--- src/rtl/serial_to_parallel_packer_pkg.sv ---
// ============================================================================
// Module  : serial_packer_pkg
// Brief   : Shared types and widths for the serial-to-parallel packer.
// Revision: 1.0
// ============================================================================
`default_nettype none

package serial_packer_pkg;

  typedef enum logic [0:0] {
    IDLE    = 1'b0,
    COLLECT = 1'b1
  } state_e;

  localparam int c_width_default = 16;

  // Length counter must represent WIDTH itself, hence the extra bit.
  localparam int CNT_W = $clog2(c_width_default) + 1;

  function automatic int cnt_width(input int width);
    return $clog2(width) + 1;
  endfunction

endpackage

`default_nettype wire

--- src/rtl/serial_to_parallel_packer_if.sv ---
// ============================================================================
// Module  : serial_to_parallel_packer_if
// Brief   : Serial input / parallel word output bundle of the packer.
// Revision: 1.0
// ============================================================================
`default_nettype none

interface serial_to_parallel_packer_if #(
  parameter int WIDTH = serial_packer_pkg::c_width_default
);

  logic                                            data_i;
  logic                                            data_val_i;
  logic                                            flush_i;
  logic [WIDTH-1:0]                                deser_data_o;
  logic                                            deser_data_val_o;
  logic [serial_packer_pkg::cnt_width(WIDTH)-1:0]  deser_len_o;
  logic                                            busy_o;

  modport master (
    output data_i, data_val_i, flush_i,
    input  deser_data_o, deser_data_val_o, deser_len_o, busy_o
  );

  modport slave (
    input  data_i, data_val_i, flush_i,
    output deser_data_o, deser_data_val_o, deser_len_o, busy_o
  );

endinterface

`default_nettype wire

--- src/rtl/serial_to_parallel_packer_bit_counter.sv ---
// ============================================================================
// Module  : serial_bit_counter
// Brief   : Accepted-bit counter, wraps after WIDTH bits, cleared by flush.
// Revision: 1.0
// ============================================================================
`default_nettype none

module serial_bit_counter
  import serial_packer_pkg::*;
#(
  parameter int WIDTH = c_width_default
) (
  input  logic                          clk_i,
  input  logic                          arst_n_i,
  input  logic                          accept_i,
  input  logic                          clear_i,
  output logic [cnt_width(WIDTH)-1:0]   count_o
);

  localparam int                 c_cnt_w = cnt_width(WIDTH);
  localparam logic [c_cnt_w-1:0] c_last  = c_cnt_w'(WIDTH - 1);

  logic [c_cnt_w-1:0] r_count;

  always_ff @(posedge clk_i or negedge arst_n_i) begin
    if (!arst_n_i) begin
      r_count <= '0;
    end else if (clear_i || (accept_i && (r_count == c_last))) begin
      r_count <= '0;
    end else if (accept_i) begin
      r_count <= r_count + 1'b1;
    end
  end

  assign count_o = r_count;

endmodule

`default_nettype wire

--- src/rtl/serial_to_parallel_packer.sv ---
// ============================================================================
// Module  : serial_to_parallel_packer
// Brief   : Packs a valid-qualified serial bit stream into WIDTH-bit words,
//           with flush of zero-padded partial words.
//           Define SERIAL_LSB_FIRST_EN for LSB-first bit placement.
// Revision: 1.0
// ============================================================================
`default_nettype none

module serial_to_parallel_packer
  import serial_packer_pkg::*;
#(
  parameter int WIDTH = c_width_default
) (
  input  logic                          clk_i,
  input  logic                          arst_n_i,
  serial_to_parallel_packer_if.slave    bus
);

  localparam int                 c_cnt_w = cnt_width(WIDTH);
  localparam int                 c_idx_w = (WIDTH > 1) ? $clog2(WIDTH) : 1;
  localparam logic [c_cnt_w-1:0] c_last  = c_cnt_w'(WIDTH - 1);

  state_e               r_state;
  logic [WIDTH-1:0]     r_shift;
  logic [WIDTH-1:0]     r_data;
  logic                 r_val;
  logic [c_cnt_w-1:0]   r_len;
  logic                 r_busy;

  logic [c_cnt_w-1:0]   w_count;
  logic [c_cnt_w-1:0]   w_count_inc;
  logic [c_idx_w-1:0]   w_idx;
  logic [WIDTH-1:0]     w_shift_ins;
  logic                 w_full;
  logic                 w_flush;
  logic                 w_emit;

  serial_bit_counter #(
    .WIDTH (WIDTH)
  ) u_bit_counter (
    .clk_i    (clk_i),
    .arst_n_i (arst_n_i),
    .accept_i (bus.data_val_i),
    .clear_i  (w_flush),
    .count_o  (w_count)
  );

  // Count including the bit offered this cycle doubles as the emitted length.
  assign w_count_inc = w_count + {{(c_cnt_w-1){1'b0}}, bus.data_val_i};

`ifdef SERIAL_LSB_FIRST_EN
  assign w_idx = c_idx_w'(w_count);
`else
  assign w_idx = c_idx_w'(c_last - w_count);
`endif

  always_comb begin
    w_shift_ins = r_shift;
    if (bus.data_val_i) begin
      w_shift_ins[w_idx] = bus.data_i;
    end
  end

  assign w_full  = bus.data_val_i && (w_count == c_last);
  assign w_flush = bus.flush_i && ((r_state == COLLECT) || bus.data_val_i);
  assign w_emit  = w_full || w_flush;

  always_ff @(posedge clk_i or negedge arst_n_i) begin
    if (!arst_n_i) begin
      r_state <= IDLE;
      r_shift <= '0;
      r_data  <= '0;
      r_val   <= 1'b0;
      r_len   <= '0;
      r_busy  <= 1'b0;
    end else begin
      r_val <= w_emit;
      if (w_emit) begin
        r_data  <= w_shift_ins;
        r_len   <= w_count_inc;
        r_shift <= '0;
        r_state <= IDLE;
        r_busy  <= 1'b0;
      end else if (bus.data_val_i) begin
        r_shift <= w_shift_ins;
        r_state <= COLLECT;
        r_busy  <= (w_count_inc != '0);
      end
    end
  end

  assign bus.deser_data_o     = r_data;
  assign bus.deser_data_val_o = r_val;
  assign bus.deser_len_o      = r_len;
  assign bus.busy_o           = r_busy;

endmodule

`default_nettype wire

--- src/flat_wrapper.sv ---
// flat-port wrapper written by rule: the top's interface ports become plain ports
module serial_to_parallel_packer_flat import serial_packer_pkg::*;
#(
  parameter int WIDTH = c_width_default
)
  (clk_i, arst_n_i, bus_data_i, bus_data_val_i, bus_flush_i, bus_deser_data_o, bus_deser_data_val_o, bus_deser_len_o, bus_busy_o);
  serial_to_parallel_packer_if #(.WIDTH(WIDTH)) bus_i ();
  input  logic clk_i;
  input  logic arst_n_i;
  input wire logic [$bits(bus_i.data_i)-1:0] bus_data_i;
  input wire logic [$bits(bus_i.data_val_i)-1:0] bus_data_val_i;
  input wire logic [$bits(bus_i.flush_i)-1:0] bus_flush_i;
  output wire logic [$bits(bus_i.deser_data_o)-1:0] bus_deser_data_o;
  output wire logic [$bits(bus_i.deser_data_val_o)-1:0] bus_deser_data_val_o;
  output wire logic [$bits(bus_i.deser_len_o)-1:0] bus_deser_len_o;
  output wire logic [$bits(bus_i.busy_o)-1:0] bus_busy_o;
  assign bus_i.data_i = bus_data_i;
  assign bus_i.data_val_i = bus_data_val_i;
  assign bus_i.flush_i = bus_flush_i;
  assign bus_deser_data_o = bus_i.deser_data_o;
  assign bus_deser_data_val_o = bus_i.deser_data_val_o;
  assign bus_deser_len_o = bus_i.deser_len_o;
  assign bus_busy_o = bus_i.busy_o;
  serial_to_parallel_packer #(.WIDTH(WIDTH)) u_core (.clk_i(clk_i), .arst_n_i(arst_n_i), .bus(bus_i));
endmodule
--- config.mk ---
export PLATFORM = asap7
export DESIGN_NAME = serial_to_parallel_packer_flat
export DESIGN_NICKNAME = d
export VERILOG_FILES = /design/src/rtl/serial_to_parallel_packer_pkg.sv /design/src/rtl/serial_to_parallel_packer_if.sv /design/src/rtl/serial_to_parallel_packer_bit_counter.sv /design/src/rtl/serial_to_parallel_packer.sv /design/src/flat_wrapper.sv
export SDC_FILE = /design/constraint.sdc
export NUM_CORES = 1
export LEC_CHECK = 0
export BUFFER_PORTS_ARGS = -buffer_cell BUFx3_ASAP7_75t_R
export CAP_MARGIN = 20
export CORE_MARGIN = 1
export CORE_UTILIZATION = 64
export CORNER = WC
export CTS_CLUSTER_SIZE = 8
export DETAILED_ROUTE_END_ITERATION = 6
export PLACE_DENSITY = 0.92
export RECOVER_POWER = 100
export SYNTH_ARGS = -nofsm -noshare
export SYNTH_HDL_FRONTEND = slang
export SYNTH_SLANG_ARGS = --single-unit
--- constraint.sdc ---
# times in ps, capacitances in fF
create_clock -name clk_i -period 710 [get_ports clk_i]
set_input_delay 177.5 -clock clk_i [delete_from_list [all_inputs] [get_ports clk_i]]
set_output_delay 177.5 -clock clk_i [all_outputs]
set_load 2 [all_outputs]
--- asap7_excerpts/config.mk ---
# Excerpt of asap7/config.mk
# A value set with ?= is a default, which the design's own settings replace.
export DONT_USE_CELLS          = *x1p*_ASAP7* *xp*_ASAP7*
export DONT_USE_CELLS          += SDF* ICG*
export IO_PLACER_H             ?= M4
export IO_PLACER_V             ?= M5
export PLACE_DENSITY ?= 0.60
export MIN_ROUTING_LAYER       ?= M2
export MIN_CLK_ROUTING_LAYER   ?= M4
export MAX_ROUTING_LAYER       ?= M7
--- asap7_excerpts/tech.lef ---
# Excerpt of asap7/lef/asap7_tech_1x_201209.lef
LAYER M2
  TYPE ROUTING ;
  DIRECTION HORIZONTAL ;
  WIDTH 0.018 ;
  PITCH 0.045 0.036 ;
END M2
LAYER M3
  TYPE ROUTING ;
  DIRECTION VERTICAL ;
  PITCH 0.036 ;
  WIDTH 0.018 ;
END M3
LAYER M4
  TYPE ROUTING ;
  DIRECTION HORIZONTAL ;
  PITCH 0.048 ;
  WIDTH 0.024 ;
END M4
LAYER M5
  TYPE ROUTING ;
  DIRECTION VERTICAL ;
  PITCH 0.048 ;
  WIDTH 0.024 ;
END M5
LAYER M6
  TYPE ROUTING ;
  DIRECTION HORIZONTAL ;
  PITCH 0.064 ;
  WIDTH 0.032 ;
END M6
LAYER M7
  TYPE ROUTING ;
  DIRECTION VERTICAL ;
  PITCH 0.064 ;
  WIDTH 0.032 ;
  TYPE ROUTING ;
  DIRECTION VERTICAL ;
END M7
# Excerpt of asap7/lef/asap7sc7p5t_28_R_1x_220121a.lef
SITE asap7sc7p5t
  CLASS CORE ;
  SIZE 0.054 BY 0.270 ;
END asap7sc7p5t
--- asap7_excerpts/setRC.tcl ---
# Excerpt of asap7/setRC.tcl
# Resistance in kohm and capacitance in fF, per um of wire. Final timing uses extracted values instead.
set_layer_rc -layer M2 -resistance 4.62311E-02 -capacitance 1.84542E-01
set_layer_rc -layer M3 -resistance 3.63251E-02 -capacitance 1.53955E-01
set_layer_rc -layer M4 -resistance 2.03083E-02 -capacitance 1.89434E-01
set_layer_rc -layer M5 -resistance 1.93005E-02 -capacitance 1.71593E-01
set_layer_rc -layer M6 -resistance 1.18619E-02 -capacitance 1.76146E-01
set_layer_rc -layer M7 -resistance 1.25311E-02 -capacitance 1.47030E-01
set_wire_rc -signal -resistance 3.23151E-02 -capacitance 1.73323E-01
set_wire_rc -clock -resistance 5.13971E-02 -capacitance 1.44549E-01
--- asap7_excerpts/cells.lib ---
/* Excerpt of the cell library that the flow read, with its values unchanged. It holds, for a
   selection of cell families, the type with the most total area after synthesis of the first run.
   Some cells of the worst setup path after layout of the first run are included. Delay tables are
   given for some arcs of that path, cut to the rows and columns near its slews and loads. Further
   tables are examples, with their first few index points only. All files have the units and
   conditions of the first. Everything else is left out. */
/* asap7/lib/NLDM/asap7sc7p5t_AO_RVT_SS_nldm_211120.lib.gz */
library (asap7sc7p5t_AO_RVT_SS_nldm_211120) {
  delay_model : table_lookup;
  capacitive_load_unit (1,ff);
  leakage_power_unit : "1pW";
  time_unit : "1ps";
  voltage_unit : "1V";
  input_threshold_pct_fall : 50;
  input_threshold_pct_rise : 50;
  nom_temperature : 100;
  nom_voltage : 0.63;
  output_threshold_pct_fall : 50;
  output_threshold_pct_rise : 50;
  slew_lower_threshold_pct_fall : 10;
  slew_lower_threshold_pct_rise : 10;
  slew_upper_threshold_pct_fall : 90;
  slew_upper_threshold_pct_rise : 90;
  operating_conditions (PVT_0P63V_100C) {
    process : 1;
    temperature : 100;
    voltage : 0.63;
  }
  lu_table_template (delay_template_7x7_x1) {
    variable_1 : input_net_transition;
    variable_2 : total_output_net_capacitance;
  }
  power_lut_template (power_template_7x7_x1) {
    variable_1 : input_transition_time;
    variable_2 : total_output_net_capacitance;
  }
  cell (AO21x1_ASAP7_75t_R) {
    area : 0.08748;
    pin (Y) {
      direction : output;
      function : "(A1 * A2) + (B)";
      timing () {
        related_pin : "A2";
        timing_sense : positive_unate;
        timing_type : combinational;
        cell_rise (delay_template_7x7_x1) {
          index_1 ("40, 80, 160");
          index_2 ("2.88, 5.76, 11.52");
          values ( \
            "49.6817, 68.3356, 105.252", \
            "57.4692, 76.366, 113.337", \
            "68.5221, 87.3676, 124.479" \
          );
        }
      }
    }
    pin (A1) {
      direction : input;
      capacitance : 0.514506;
    }
    pin (A2) {
      direction : input;
      capacitance : 0.528252;
    }
    pin (B) {
      direction : input;
      capacitance : 0.529141;
    }
  }
  cell (AOI21x1_ASAP7_75t_R) {
    area : 0.11664;
    leakage_power () {
      value : 1808.77;
    }
    pin (Y) {
      direction : output;
      function : "(!A1 * !B) + (!A2 * !B)";
      timing () {
        related_pin : "A1";
        timing_sense : negative_unate;
        timing_type : combinational;
        cell_fall (delay_template_7x7_x1) {
          index_1 ("40, 80");
          index_2 ("0.36, 0.72");
          values ( \
            "18.4353, 21.0085", \
            "24.279, 27.6946" \
          );
        }
      }
      internal_power () {
        related_pin : "B";
        when : "(!A1 * !A2)";
        rise_power (power_template_7x7_x1) {
          index_1 ("5, 10");
          index_2 ("0.36, 0.72, 1.44");
          values ( \
            "0.200652, 0.203109, 0.205499", \
            "0.197194, 0.198497, 0.201879" \
          );
        }
      }
    }
    pin (A1) {
      direction : input;
      capacitance : 1.02945;
    }
    pin (A2) {
      direction : input;
      capacitance : 0.885352;
    }
    pin (B) {
      direction : input;
      capacitance : 1.06635;
    }
  }
}
/* asap7/lib/NLDM/asap7sc7p5t_INVBUF_RVT_SS_nldm_220122.lib.gz */
library (asap7sc7p5t_INVBUF_RVT_SS_nldm_211120) {
  lu_table_template (delay_template_7x7_x1) {
    variable_1 : input_net_transition;
    variable_2 : total_output_net_capacitance;
  }
  cell (BUFx2_ASAP7_75t_R) {
    area : 0.0729;
    pin (Y) {
      direction : output;
      function : "A";
      timing () {
        related_pin : "A";
        timing_sense : positive_unate;
        timing_type : combinational;
        cell_rise (delay_template_7x7_x1) {
          index_1 ("80, 160, 320");
          index_2 ("2.88, 5.76, 11.52");
          values ( \
            "52.3365, 62.1418, 80.8792", \
            "66.7068, 76.5867, 95.437", \
            "86.3696, 96.8407, 115.442" \
          );
        }
      }
    }
    pin (A) {
      direction : input;
      capacitance : 0.5065;
    }
  }
  cell (INVx1_ASAP7_75t_R) {
    area : 0.04374;
    leakage_power () {
      value : 707.158;
    }
    pin (Y) {
      direction : output;
      function : "!A";
      timing () {
        related_pin : "A";
        timing_sense : negative_unate;
        timing_type : combinational;
        cell_rise (delay_template_7x7_x1) {
          index_1 ("80, 160");
          index_2 ("5.76, 11.52, 23.04");
          values ( \
            "70.5385, 107.323, 180.453", \
            "96.2208, 137.845, 211.234" \
          );
        }
      }
    }
    pin (A) {
      direction : input;
      capacitance : 0.578766;
    }
  }
}
/* asap7/lib/NLDM/asap7sc7p5t_OA_RVT_SS_nldm_211120.lib.gz */
library (asap7sc7p5t_OA_RVT_SS_nldm_211120) {
  cell (OA211x2_ASAP7_75t_R) {
    area : 0.11664;
    leakage_power () {
      value : 2244.72;
    }
    pin (Y) {
      direction : output;
      function : "(A1 * B * C) + (A2 * B * C)";
    }
    pin (A1) {
      direction : input;
      capacitance : 0.452518;
    }
    pin (A2) {
      direction : input;
      capacitance : 0.481403;
    }
    pin (B) {
      direction : input;
      capacitance : 0.364942;
    }
    pin (C) {
      direction : input;
      capacitance : 0.375156;
    }
  }
}
/* asap7/lib/NLDM/asap7sc7p5t_SEQ_RVT_SS_nldm_220123.lib */
library (asap7sc7p5t_SEQ_RVT_SS_nldm_220123) {
  lu_table_template (delay_template_7x7) {
    variable_1 : input_net_transition;
    variable_2 : total_output_net_capacitance;
  }
  power_lut_template (passive_power_template_7x1) {
    variable_1 : input_transition_time;
  }
  cell (DFFASRHQNx1_ASAP7_75t_R) {
    area : 0.37908;
    leakage_power () {
      value : 4004.39;
    }
    pin (QN) {
      direction : output;
      function : "IQN";
      timing () {
        related_pin : "CLK";
        timing_sense : non_unate;
        timing_type : rising_edge;
        cell_fall (delay_template_7x7) {
          index_1 ("40, 80");
          index_2 ("5.76, 11.52");
          values ( \
            "136.878, 169.595", \
            "147.952, 180.674" \
          );
        }
      }
    }
    pin (CLK) {
      direction : input;
      capacitance : 0.433982;
      internal_power () {
        when : "(!D * !RESETN * !SETN * !QN)";
        rise_power (passive_power_template_7x1) {
          index_1 ("5, 10, 20");
          values ( \
            "0.212268, 0.210696, 0.208206" \
          );
        }
      }
    }
    pin (D) {
      direction : input;
      capacitance : 0.527811;
    }
    pin (RESETN) {
      direction : input;
      capacitance : 0.704025;
    }
    pin (SETN) {
      direction : input;
      capacitance : 1.02641;
    }
    ff (IQN,IQNN) {
      clear : "!SETN";
      clocked_on : "CLK";
      next_state : "!D";
      preset : "!RESETN";
    }
  }
}
/* asap7/lib/NLDM/asap7sc7p5t_SIMPLE_RVT_SS_nldm_211120.lib.gz */
library (asap7sc7p5t_SIMPLE_RVT_SS_nldm_211120) {
  lu_table_template (delay_template_7x7_x1) {
    variable_1 : input_net_transition;
    variable_2 : total_output_net_capacitance;
  }
  cell (AND4x1_ASAP7_75t_R) {
    area : 0.10206;
    pin (Y) {
      direction : output;
      function : "(A * B * C * D)";
      timing () {
        related_pin : "A";
        timing_sense : positive_unate;
        timing_type : combinational;
        cell_rise (delay_template_7x7_x1) {
          index_1 ("80, 160");
          index_2 ("5.76, 11.52");
          values ( \
            "95.6346, 132.991", \
            "110.187, 148.354" \
          );
        }
      }
    }
    pin (A) {
      direction : input;
      capacitance : 0.553061;
    }
    pin (B) {
      direction : input;
      capacitance : 0.510941;
    }
    pin (C) {
      direction : input;
      capacitance : 0.507309;
    }
    pin (D) {
      direction : input;
      capacitance : 0.526481;
    }
  }
}
; Word-level counts from Yosys, hierarchy flattened
; Cells that the tools add are included.
[totals]
in_bits = 5
romBits = 0
regBits = 45
output_inout_bits = 23
memories = 0
latchBits = 0
mem_bits_rw = 0
word_cells = 32
[classes]
muxes = 12
addsub = 3
n_shift = 0
div = 0
bitwise = 0
eq_ne = 1
mul = 0
reduce_logical = 7
n_lt_le_gt_ge = 2
[op_table]
columns = operator, n
row1 = $mux 16, 3
row2 = $bwmux 16, 1
row3 = $mux 5, 2
row4 = $add 5x1->5, 1
row5 = $add 5x1->5 const B, 1
row6 = $eq 5x4->1 const B, 1
row7 = $lt 4x5->1 const B, 1
row8 = $mux 1, 5
row9 = $reduce_bool 5->1, 1
row10 = $demux 1 s4, 1
row11 = $ge 4x1->1 const B, 1
row12 = $sub 4x4->4 const A, 1
row13 = $logic_and 1x1->1, 3
row14 = $logic_or 1x1->1, 2
row15 = $reduce_bool 2->1, 1

; Depth between registers and ports, before layout
; Gate-level depths: netlist of the first run.
[logic_depth]
depth_word = 9
ltp_mapped = 6
mapped_depth_nobuf = 4

; Modules after synthesis
; From an unflattened synthesis of the first run, not the netlist that was laid out.
[hier_totals]
cells_unflattened = 270
area_unflattened_um2 = 38.068
[modules_own_cells]
columns = module, instances, area_each_um2, seq_area_each_um2, cells_per_inst
row1 = serial_to_parallel_packer, 1, 34.176, 15.163, 244
row2 = serial_bit_counter, 1, 3.893, 1.895, 26

; Worst setup path before layout of the first run
; OpenSTA, ideal clock, no wires.
[synth_path]
kind = input -> register
start = in bus_data_val_i
end = reg u_core.r_data[12], in the netlist u_core.bus.deser_data_o[12]
setup_ps = 36.7
stages = 6
slack_ps = 259.2
t_arrival_ps = 414.0
path_buffers = 2
cell_sequence = BUFx4f BUFx2 AND4x1 AND4x1 AOI21x1 AOI21x1
[synth_between]
elab_chain_len = 3
elab_cells_between_ends = 5
cone_classes = mux (1) / reduce/logical (4)
[synth_rtl]
columns = item, line
row1 = "start, declared", flat_wrapper.sv:11  ; input wire logic [$bits(bus_i.data_val_i)-1:0] bus_data_val_i;
row2 = $logic_or 1x1->1, serial_to_parallel_packer.sv:66  ; assign w_flush = bus.flush_i && ((r_state == COLLECT) || bus.data_val_i);
row3 = $logic_and 1x1->1, serial_to_parallel_packer.sv:66
row4 = $logic_or 1x1->1, serial_to_parallel_packer.sv:67  ; assign w_emit = w_full || w_flush;
row5 = "end signal, assigned", serial_to_parallel_packer.sv:80  ; r_data <= w_shift_ins;
row6 = "end, declared", serial_to_parallel_packer.sv:26  ; logic [WIDTH-1:0] r_data;
; Parallel ways exist; a longest one is shown, timed or not.
; A chain may end at the register's enable or synchronous reset.

; Final worst setup path of the first run
[layout_path]
start = reg u_core.u_bit_counter.r_count[0], in the netlist u_core.u_bit_counter.count_o[0]
end = reg u_core.r_data[6], in the netlist u_core.bus.deser_data_o[6]
[layout_between]
elab_chain_len = 7
elab_cells_between_ends = 11
cone_classes = add/sub (1) / order compare (2) / eq/ne (1) / mux (4) / reduce/logical (3)
[layout_rtl]
columns = item, line
row1 = "start, declared", serial_to_parallel_packer_bit_counter.sv:23  ; logic [c_cnt_w-1:0] r_count;
row2 = "start signal, assigned", serial_to_parallel_packer_bit_counter.sv:31  ; r_count <= r_count + 1'b1;
row3 = $sub 4x4->4, serial_to_parallel_packer.sv:55  ; assign w_idx = c_idx_w'(c_last - w_count);
row4 = $lt 4x5->1 (not written as such) / $ge 4x1->1 (equally long branches), serial_to_parallel_packer.sv:61  ; w_shift_ins[w_idx] = bus.data_i;
row5 = $logic_and 1x1->1 (not written as such), serial_to_parallel_packer.sv:61
row6 = $mux 1 (not written as such), serial_to_parallel_packer.sv:61
row7 = $demux 1 s4, serial_to_parallel_packer.sv:61
row8 = $bwmux 16, serial_to_parallel_packer.sv:61
row9 = $mux 16, serial_to_parallel_packer.sv:60  ; if (bus.data_val_i) begin
; Parallel ways exist; a longest one is shown, timed or not.

; Cells and area after synthesis of the first run, for the excerpt's cell types
[synth_cell_usage]
columns = lib_cell, n, total_area_um2
row1 = DFFASRHQNx1, 45, 17.059
row2 = AOI21x1, 29, 3.383
row3 = OA211x2, 26, 3.033
row4 = INVx1, 43, 1.881
row5 = BUFx2, 21, 1.531
row6 = AND4x1, 7, 0.714
row7 = AO21x1, 5, 0.437
row8 = types not in the excerpt (23), 94, 10.119
row9 = all cells, 270, 38.156

; Cell delays on the worst setup path of the routed design of the first run
; With extracted wires. A load is pins plus wire; the timer also models wire resistance, so a delay can differ from the table's value at that load.
[layout_launch]
kind = register -> register
launch_clk_at_ps = 80.7
[layout_path_arcs]
columns = lib_cell, arc, edges, input_wire_delay_ps, in_slew_ps, load_fF, cell_delay_ps, t_out_ps
row1 = DFFASRHQNx1, CLK -> QN, rise -> fall, 0.0, 59.1, 7.72, 152.1, 232.8
row2 = INVx1, A -> Y, fall -> rise, 2.6, 110.8, 6.66, 86.3, 321.7
row3 = AND4x1, A -> Y, rise -> rise, 0.4, 117.8, 7.57, 114.0, 436.1
row4 = AO21x1, A2 -> Y, rise -> rise, 0.9, 122.8, 8.79, 100.4, 537.3
row5 = BUFx2, A -> Y, rise -> rise, 1.7, 138.2, 9.29, 83.6, 622.6
row6 = AOI21x1, A1 -> Y, rise -> fall, 1.5, 76.3, 0.67, 26.6, 650.7
[layout_path_end]
t_arrival_ps = 650.8
t_required_ps = 784.7
slack_ps = 133.9

==> impl_metrics.ini, run 1 <==
[setup_path]
startpoint = u_core.u_bit_counter.count_o[0]$_DFFE_PN0P_
crit_chain = INVx1 -> AND4x1 -> AO21x1 -> BUFx2 -> AOI21x1
crit_path_max_fanout = 11
worstSetupPathType = reg2reg
critPathLaunchType = flip-flop
cpPeakStageDelay_ps = 152
crit_required_ps = 785
cp.arrival_ps = 651
regToRegStartpoint = u_core.u_bit_counter.count_o[0]$_DFFE_PN0P_
endpoint_kind = flip-flop
crit_slowest_cell = DFFASRHQNx1

[synthesis]
syn-cell-area_sq_um = 38.16
seq_area_frac_synth_pct = 44.71
syn_area_per_cell_sq_um = 0.1413
yosysUniqueCellTypes = 30
synth.top_cells.by_area = DFFASRHQNx1, AOI21x1, OA211x2
yosys_warnings = 1
yosys.area.top_type_share_pct = 44.71
synth_top_area_cell = DFFASRHQNx1
ys_ff_latch = 45
syn-instance-count = 270

[timing]
drv_slew = 0
period_needed_ps = 576.1
min_period_over_period_pct = 81.15
maxSlewHeadroom_pct = 4.859
hold_viol = 0
max_freq_mhz = 1736
tightest_slew_ps = 304.5
setup_viol = 0
clock_skew_ps = 8.842
grt_setup_unrepaired = no
finalSetupTns_ps = 0

[clocking]
cts-resized-gates = 0
path_clk_slew_ps = 59
root_buffer = BUFx2
postCtsHoldBufs = 0
cts_tree = done
cts_setup_buffers = 0
cts_sinks = 45
clk_latency_ps = 81
cts_buffers = 5
clockBufferDepth = 2
cts.htree.levels = 2

[place]
gp_congestion = 0.5146
dp_hpwl_um = 495.6
io_buffers = 27
dp_cells = 377

[detailed_routing]
ant_nets = 0
detail_route.iter0.violations = 135
vias = 2807
drc = 0
firstDrtPassIters = 4
drt_wl_total_um = 713
routed_via_density = 7.310
routedWlPerCell_um = 1.857

[job]
cap_violations = 0

[pwr]
power.total_mw = 0.1149
p_per_area_mw_per_mm2 = 2687
power.leakage_nw = 390.4
peakVddDrop_mv = 0.8529

[grt]
grt_first_pass_wirelength_um = 1187
grt_overflow = 0
grt_max_degree = 46
grt_pass1_vias = 2522
track_usage_pct = 9.418

[die]
die_area_sq_um = 94.50
io_pins = 28
fp.dieW_um = 9.721
initial_core_util_pct = 65.82
fp.coreArea_sq_um = 57.97
num_rows = 28
die_height_um = 9.721

[final_layout]
num-nets-final = 333
drive_above_1_share_pct = 28.05
antenna_cells = 0
final_cell_mix = DFFASRHQNx1, TIEHIx1, INVx1, BUFx2, AOI21x1
fin_cells = 384
area_growth_pct = 12.07
final_core_util_pct = 73.77

[hold_path]
min_from = u_core.bus.deser_len_o[1]$_DFFE_PN0P_
hold_class = reg2reg

[run_status]
status = completed
[sequential cells by signal (all words and copies together) (netlist names)]
name and flops:
u_core.bus.deser_data_o 16, u_core.u_bit_counter.count_o 5, u_core.bus.deser_data_val_o 1, u_core.r_shift 16, u_core.bus.deser_len_o 5, u_core.r_state 1
u_core.bus.busy_o 1
[area by class of cell]
class,instances,area (sq um)
flip-flops and latches,45,17.06
multi-input cells,153,17.04
fillers,314,15.21
repair buffers,33,2.449
inverters,45,1.997
tie cells,45,1.968
well taps,56,1.633
clock buffers,7,0.6124
[cells by family (layout without fill, tap and decap cells)]
group                     Yosys count  count (layout)  share of synthesized area, %
other                               1              45                        0.1146
AOI/OAI and AO/OA                  93              93                         29.19
xor gates and xnor gates            2               2                        0.8407
DFF                                45              45                         44.71
and+or+nand+nor                    58              58                         14.64
buffers and inverters              71              85                         10.51
[cells in the mapped netlist]
cell / n
AND2x2: 10
AND3x1: 9
AND4x1: 7
AND5x1: 2
AO21x1: 5
AO221x1: 8
AO32x1: 1
AOI211x1: 1
AOI21x1: 29
AOI221x1: 1
AOI22x1: 8
BUFx2: 21
BUFx3: 4
BUFx4f: 1
DFFASRHQNx1: 45
INVx1: 43
INVx2: 1
INVx3: 1
NAND2x1: 9
NAND3x1: 1
NOR2x1: 2
OA211x2: 26
OA21x2: 12
OAI21x1: 2
OR2x2: 1
OR3x1: 4
OR4x1: 7
OR5x1: 6
TIEHIx1: 1
XNOR2x2: 2
[per-stage QoR]
step,worst slack [ps],hold WS [ps],cell area [sq um]
after CTS,145.9,82.44,43.16
after global placement,155.4,82.33,42.54
after detailed placement,153.2,83.94,42.54
after global routing,124.7,83.93,42.76
after floorplan,259.2,79.06,40.08
final,133.9,81.77,42.76
[layer usage]
layer  up-vias  wire length [um]  part of all wire (%)  track usage [%]
M1        1021                 -                     -                -
M2        1448               214                    30            21.44
M3         314               368                    52            19.45
M4          24               109                    15            2.488
M5           0                19                   2.7            2.375
M6           0                 0                     0                0
M7           -                 0                     0                0
[worst max-delay path, delay by kind of cell (launching register included)]
family,cells,cell delay (ps)
compound gates,2,127
simple gates,1,114
flops,1,152
buf+inv,2,170
[worst paths after layout]
check                           cells past startpoint                                           to  slack [ps]
worst max-delay path                                5       u_core.bus.deser_data_o[6]$_DFFE_PN0P_         134
worst min-delay path                                1        u_core.bus.deser_len_o[1]$_DFFE_PN0P_          82
worst max register to register                      5       u_core.bus.deser_data_o[6]$_DFFE_PN0P_         134
worst min register to register                      1        u_core.bus.deser_len_o[1]$_DFFE_PN0P_          82
max in group asynchronous                           1  u_core.u_bit_counter.count_o[4]$_DFFE_PN0P_         485
min in group asynchronous                           1        u_core.bus.deser_data_val_o$_DFF_PN0_         150
[power by group]
group / internal (mW) / switching [mW]
Sequential: 0.0472 / 0.00400
Clock: 0.0104 / 0.0171
Combinational: 0.0146 / 0.0212
No activity file was read; power rests on OpenSTA's default activity.
==> inputs of run 2 (changes only) <==
--- a/config.mk
+++ b/config.mk
@@ -8,11 +8,11 @@
 export BUFFER_PORTS_ARGS = -buffer_cell BUFx3_ASAP7_75t_R
 export CAP_MARGIN = 20
 export CORE_MARGIN = 1
-export CORE_UTILIZATION = 64
+export CORE_UTILIZATION = 59
 export CORNER = WC
 export CTS_CLUSTER_SIZE = 8
 export DETAILED_ROUTE_END_ITERATION = 6
-export PLACE_DENSITY = 0.92
+export PLACE_DENSITY = 0.86
 export RECOVER_POWER = 100
 export SYNTH_ARGS = -nofsm -noshare
 export SYNTH_HDL_FRONTEND = slang
==> constraint.sdc (replaced) <==
# times in ps, capacitances in fF
create_clock -name clk_i -period 599 [get_ports clk_i]
set_input_delay 149.75 -clock clk_i [delete_from_list [all_inputs] [get_ports clk_i]]
set_output_delay 149.75 -clock clk_i [all_outputs]
set_load 2 [all_outputs]
==> impl_metrics.ini, run 2 (synthesis results as in run 1) <==
[run_status]
status = completed

[setup_path]
r2r_setup_slack_ps = 146
cpPeakStageDelay_ps = 124
r2r_end = u_core.r_shift[7]$_DFFE_PN0P_
endpoint_kind = flip-flop
critPathLaunchType = flip-flop
cp.arrival_ps = 508
crit_required_ps = 654
crit_slowest_cell = DFFASRHQNx1
startpoint = u_core.u_bit_counter.count_o[3]$_DFFE_PN0P_
regToRegStartpoint = u_core.u_bit_counter.count_o[3]$_DFFE_PN0P_
crit_path_max_fanout = 10
crit_chain = BUFx2 -> INVx1 -> AND4x1 -> AND2x2 -> OA21x2
cp-endpoint = u_core.r_shift[7]$_DFFE_PN0P_
ff2ff_path_depth = 5
worstSetupPathType = reg2reg

[clocking]
cts.htree.levels = 2
root_buffer = BUFx2
cts_tree = done
cts_sinks = 45
clk_latency_ps = 81
postCtsHoldBufs = 0
clockBufferDepth = 2
path_clk_slew_ps = 55
cts-resized-gates = 0
cts_setup_buffers = 0
cts_buffers = 5

[timing]
clock_skew_ps = 8.702
finalSetupTns_ps = 0
drv_slew = 0
min_period_over_period_pct = 75.60
setup_viol = 0
hold_viol = 0
period_needed_ps = 452.8
max_freq_mhz = 2208
tightest_slew_ps = 300.8
grt_setup_unrepaired = no
maxSlewHeadroom_pct = 5.986

[die]
die_height_um = 10.04
num_rows = 29
die_area_sq_um = 100.8
io_pins = 28
fp.dieW_um = 10.04
fp.coreArea_sq_um = 62.58
initial_core_util_pct = 60.97

[grt]
track_usage_pct = 9.269
grt_first_pass_wirelength_um = 1204
grt_max_degree = 46
grt_pass1_vias = 2537
grt_overflow = 0

[detailed_routing]
drc = 0
firstDrtPassIters = 4
routedWlPerCell_um = 1.860
drt_wl_total_um = 731
vias = 2851
detail_route.iter0.violations = 112
ant_nets = 0
routed_via_density = 7.254

[place]
dp_hpwl_um = 515.1
gp_congestion = 0.5380
dpl_cell_area_sq_um = 43.19
io_buffers = 27

[final_layout]
design_area_sq_um = 43.35
final_cell_mix = DFFASRHQNx1, TIEHIx1, INVx1, BUFx2, AOI21x1
antenna_cells = 0
num-nets-final = 340
drive_above_1_share_pct = 29.85
area_growth_pct = 13.60

[pwr]
p_per_area_mw_per_mm2 = 3155
power.leakage_nw = 402.9
peakVddDrop_mv = 0.8451

[hold_path]
hold_class = reg2reg

[job]
cap_violations = 0
==> run 2: cell count changes in the layout (fill, tap and decap cells not counted), sizes merged <==
cell | before | now
BUF | 40 | 47
==> run 2: metrics by stage <==
step	util [%]	instances	hold slack, ps	power (mW)	setup WS [ps]
final	69.27	393	82.18	0.1368	146.2
after global routing	69.27	393	84.65	0.1414	133.8
after CTS	69.99	393	81.96	0.1390	147.9
after detailed placement	69.01	386	82.19	0.1074	105.5
after global placement	69.01	386	82.24	0.1066	112.5
after floorplan	-	314	79.06	0.09525	176.0
==> run 2: worst min-delay path by stage <==
stage / start / endpoint / cells after the start
after floorplan: u_core.bus.deser_len_o[1]$_DFFE_PN0P_ / u_core.bus.deser_len_o[1]$_DFFE_PN0P_ / 1
after CTS: u_core.bus.deser_len_o[1]$_DFFE_PN0P_ / u_core.bus.deser_len_o[1]$_DFFE_PN0P_ / 1
final: u_core.bus.deser_len_o[1]$_DFFE_PN0P_ / u_core.bus.deser_len_o[1]$_DFFE_PN0P_ / 1
after global placement: u_core.bus.deser_len_o[1]$_DFFE_PN0P_ / u_core.bus.deser_len_o[1]$_DFFE_PN0P_ / 1
after detailed placement: u_core.bus.deser_len_o[1]$_DFFE_PN0P_ / u_core.bus.deser_len_o[1]$_DFFE_PN0P_ / 1
after global routing: u_core.bus.deser_len_o[1]$_DFFE_PN0P_ / u_core.bus.deser_len_o[1]$_DFFE_PN0P_ / 1
==> run 2: worst max-delay path: cells and delay by family (launching register included) <==
kind | cells | cell delay [ps]
AND/OR/NAND/NOR | 2 | 163
flip-flops | 1 | 124
buffers and inverters | 2 | 108
AO/OA/AOI/OAI | 1 | 32
==> run 2: area by class of cell <==
type	instances	area, sq um
Sequential cell	45	17.06
Tie cell	45	1.968
Fill cell	333	19.23
Clock buffer	7	0.6124
Multi-Input combinational cell	153	17.04
Timing Repair Buffer	40	2.960
Tap cell	58	1.691
Inverter	45	2.012
==> run 2: metal layers <==
metal / vias up / share of wire, % / global-route usage (%) / wire (um)
M5: 0 / 2.6 / 2.553 / 19
M4: 27 / 11 / 1.959 / 77
M3: 223 / 53 / 19.39 / 388
M6: 0 / 0 / 0 / 0
M2: 1566 / 34 / 21.17 / 245
M7: - / 0 / 0 / 0
M1: 1035 / - / - / -
==> run 2: power by group <==
part | total, mW | internal, mW | switching [mW]
clock | 0.0331 | 0.0124 | 0.0207
combinational | 0.0441 | 0.0175 | 0.0263
sequential | 0.0596 | 0.0560 | 0.00350
total | 0.137 | 0.0858 | 0.0505
==> inputs of run 3 (changes only) <==
==> constraint.sdc (replaced) <==
# times in ps, capacitances in fF
create_clock -name clk_i -period 470 [get_ports clk_i]
set_input_delay 117.5 -clock clk_i [delete_from_list [all_inputs] [get_ports clk_i]]
set_output_delay 117.5 -clock clk_i [all_outputs]
set_load 2 [all_outputs]
==> impl_metrics.ini, run 3 (synthesis results as in run 1) <==
[die]
die_height_um = 10.04
fp.dieW_um = 10.04
initial_core_util_pct = 60.97
num_rows = 29
fp.coreArea_sq_um = 62.58
die_area_sq_um = 100.8
io_pins = 28

[grt]
grt_first_pass_wirelength_um = 1223
grt_overflow = 0
grt_pass1_vias = 2601
grt_max_degree = 46
track_usage_pct = 9.407

[clocking]
cts_tree = done
cts_sinks = 45
path_clk_slew_ps = 56
root_buffer = BUFx2
cts.htree.levels = 2
cts_buffers = 5
clockBufferDepth = 2
postCtsHoldBufs = 0
cts-resized-gates = 0
cts_setup_buffers = 0
clk_latency_ps = 81

[final_layout]
nFillCells = 347
final_cell_mix = DFFASRHQNx1, TIEHIx1, INVx1, BUFx2, AOI21x1
fin_cells = 394
multi_input_area_sq_um = 17.04
drive_above_1_share_pct = 29.76
area_growth_pct = 14.37
antenna_cells = 0
num-nets-final = 341
seq_area_sq_um = 17.06

[timing]
grt_setup_unrepaired = no
hold_viol = 0
drv_slew = 0
min_period_over_period_pct = 93.73
max_freq_mhz = 2270
setup_viol = 0
tightest_slew_ps = 298.2
period_needed_ps = 440.5
maxSlewHeadroom_pct = 6.817
finalSetupTns_ps = 0
clock_skew_ps = 7.639

[setup_path]
worstSetupPathType = reg2reg
cp_num_buf_inv = 2
crit_slowest_cell = DFFASRHQNx1
path_depth = 5
critPathLaunchType = flip-flop
endpoint_kind = flip-flop
crit_chain = INVx1 -> AND4x1 -> AO21x1 -> BUFx3 -> AO21x1
cp.arrival_ps = 496
crit_path_max_fanout = 12
crit_required_ps = 526
path_common_cell = AO21x1
critPathTopFamily = buffers and inverters
ff2ff_path_depth = 5
cpPeakStageDelay_ps = 114

[detailed_routing]
routedWlPerCell_um = 1.855
m2Wirelength_um = 242
detail_route.iter0.violations = 91
routed_via_density = 7.228
drt_wl_total_um = 731
maxUsedRoutingLayer = M5
vias = 2848
wl_m4_um = 74
firstDrtPassIters = 4
drc = 0
dr_wl_m3_um = 393
ant_nets = 0

[hold_path]
worstHoldPathCells = 2
hold_class = in2reg

[pwr]
p_per_area_mw_per_mm2 = 4000
peakVddDrop_mv = 1.123
power.leakage_nw = 414.1

[job]
cap_violations = 0

[place]
dp_hpwl_um = 521.3
gp_congestion = 0.5349
io_buffers = 27
dp_cells = 387

[run_status]
status = completed
run 3: changes by cell type in the layout (fill, tap and decap cells not counted), sizes merged:
| cell | previous run | this run |
|---|---|---|
| BUF | 47 | 48 |
run 3: cell type report:
cell class | count | area share [%]
clock buffers | 7 | 1.403
multi-input cells | 153 | 39.06
inverters | 45 | 4.577
well taps | 58 | 3.876
flip-flops and latches | 45 | 39.09
repair buffers | 41 | 7.484
tie cells | 45 | 4.511
run 3: layer usage:
metal	up-vias	track usage (%)
M2	1581	20.99
M4	32	1.918
M7	-	0
M5	0	2.468
M1	1037	-
M3	198	20.24
M6	0	0
run 3: path summary, 6_finish.rpt:
path	start	end	slack, ps
setup / recovery	u_core.u_bit_counter.count_o[0]$_DFFE_PN0P_	u_core.bus.deser_len_o[2]$_DFFE_PN0P_	29
hold reg to reg	u_core.bus.deser_len_o[1]$_DFFE_PN0P_	u_core.bus.deser_len_o[1]$_DFFE_PN0P_	82
min in group asynchronous	arst_n_i	u_core.bus.deser_data_o[9]$_DFFE_PN0P_	89
max in group asynchronous	arst_n_i	u_core.r_shift[3]$_DFFE_PN0P_	312
hold / removal	bus_data_i	u_core.bus.deser_data_o[0]$_DFFE_PN0P_	75
setup reg to reg	u_core.u_bit_counter.count_o[0]$_DFFE_PN0P_	u_core.bus.deser_len_o[2]$_DFFE_PN0P_	29
run 3: worst register-to-register path: stages (launching register included):
cell,delay [ps]
DFFASRHQNx1,114
INVx1,67
AND4x1,95
AO21x1,46
BUFx3,54
AO21x1,39
run 3: report_power, final:
group	total (mW)	leakage, nW	switching (mW)	internal, mW
logic	0.0570	311	0.0337	0.0229
clock network	0.0416	8.96	0.0259	0.0157
registers	0.0760	93.7	0.00455	0.0713
run 3: per-stage QoR:
stage	hold WS (ps)	util, %	setup slack [ps]	area [sq um]	power [mW]
after global routing	70.06	69.73	18.12	43.64	0.1806
final	75.18	69.73	29.48	43.64	0.1746
after detailed placement	83.11	69.45	10.75	43.46	0.1375
after floorplan	79.06	-	79.21	40.08	0.1213
after global placement	82.50	69.45	19.67	43.46	0.1365
after CTS	60.59	70.43	34.23	44.08	0.1778
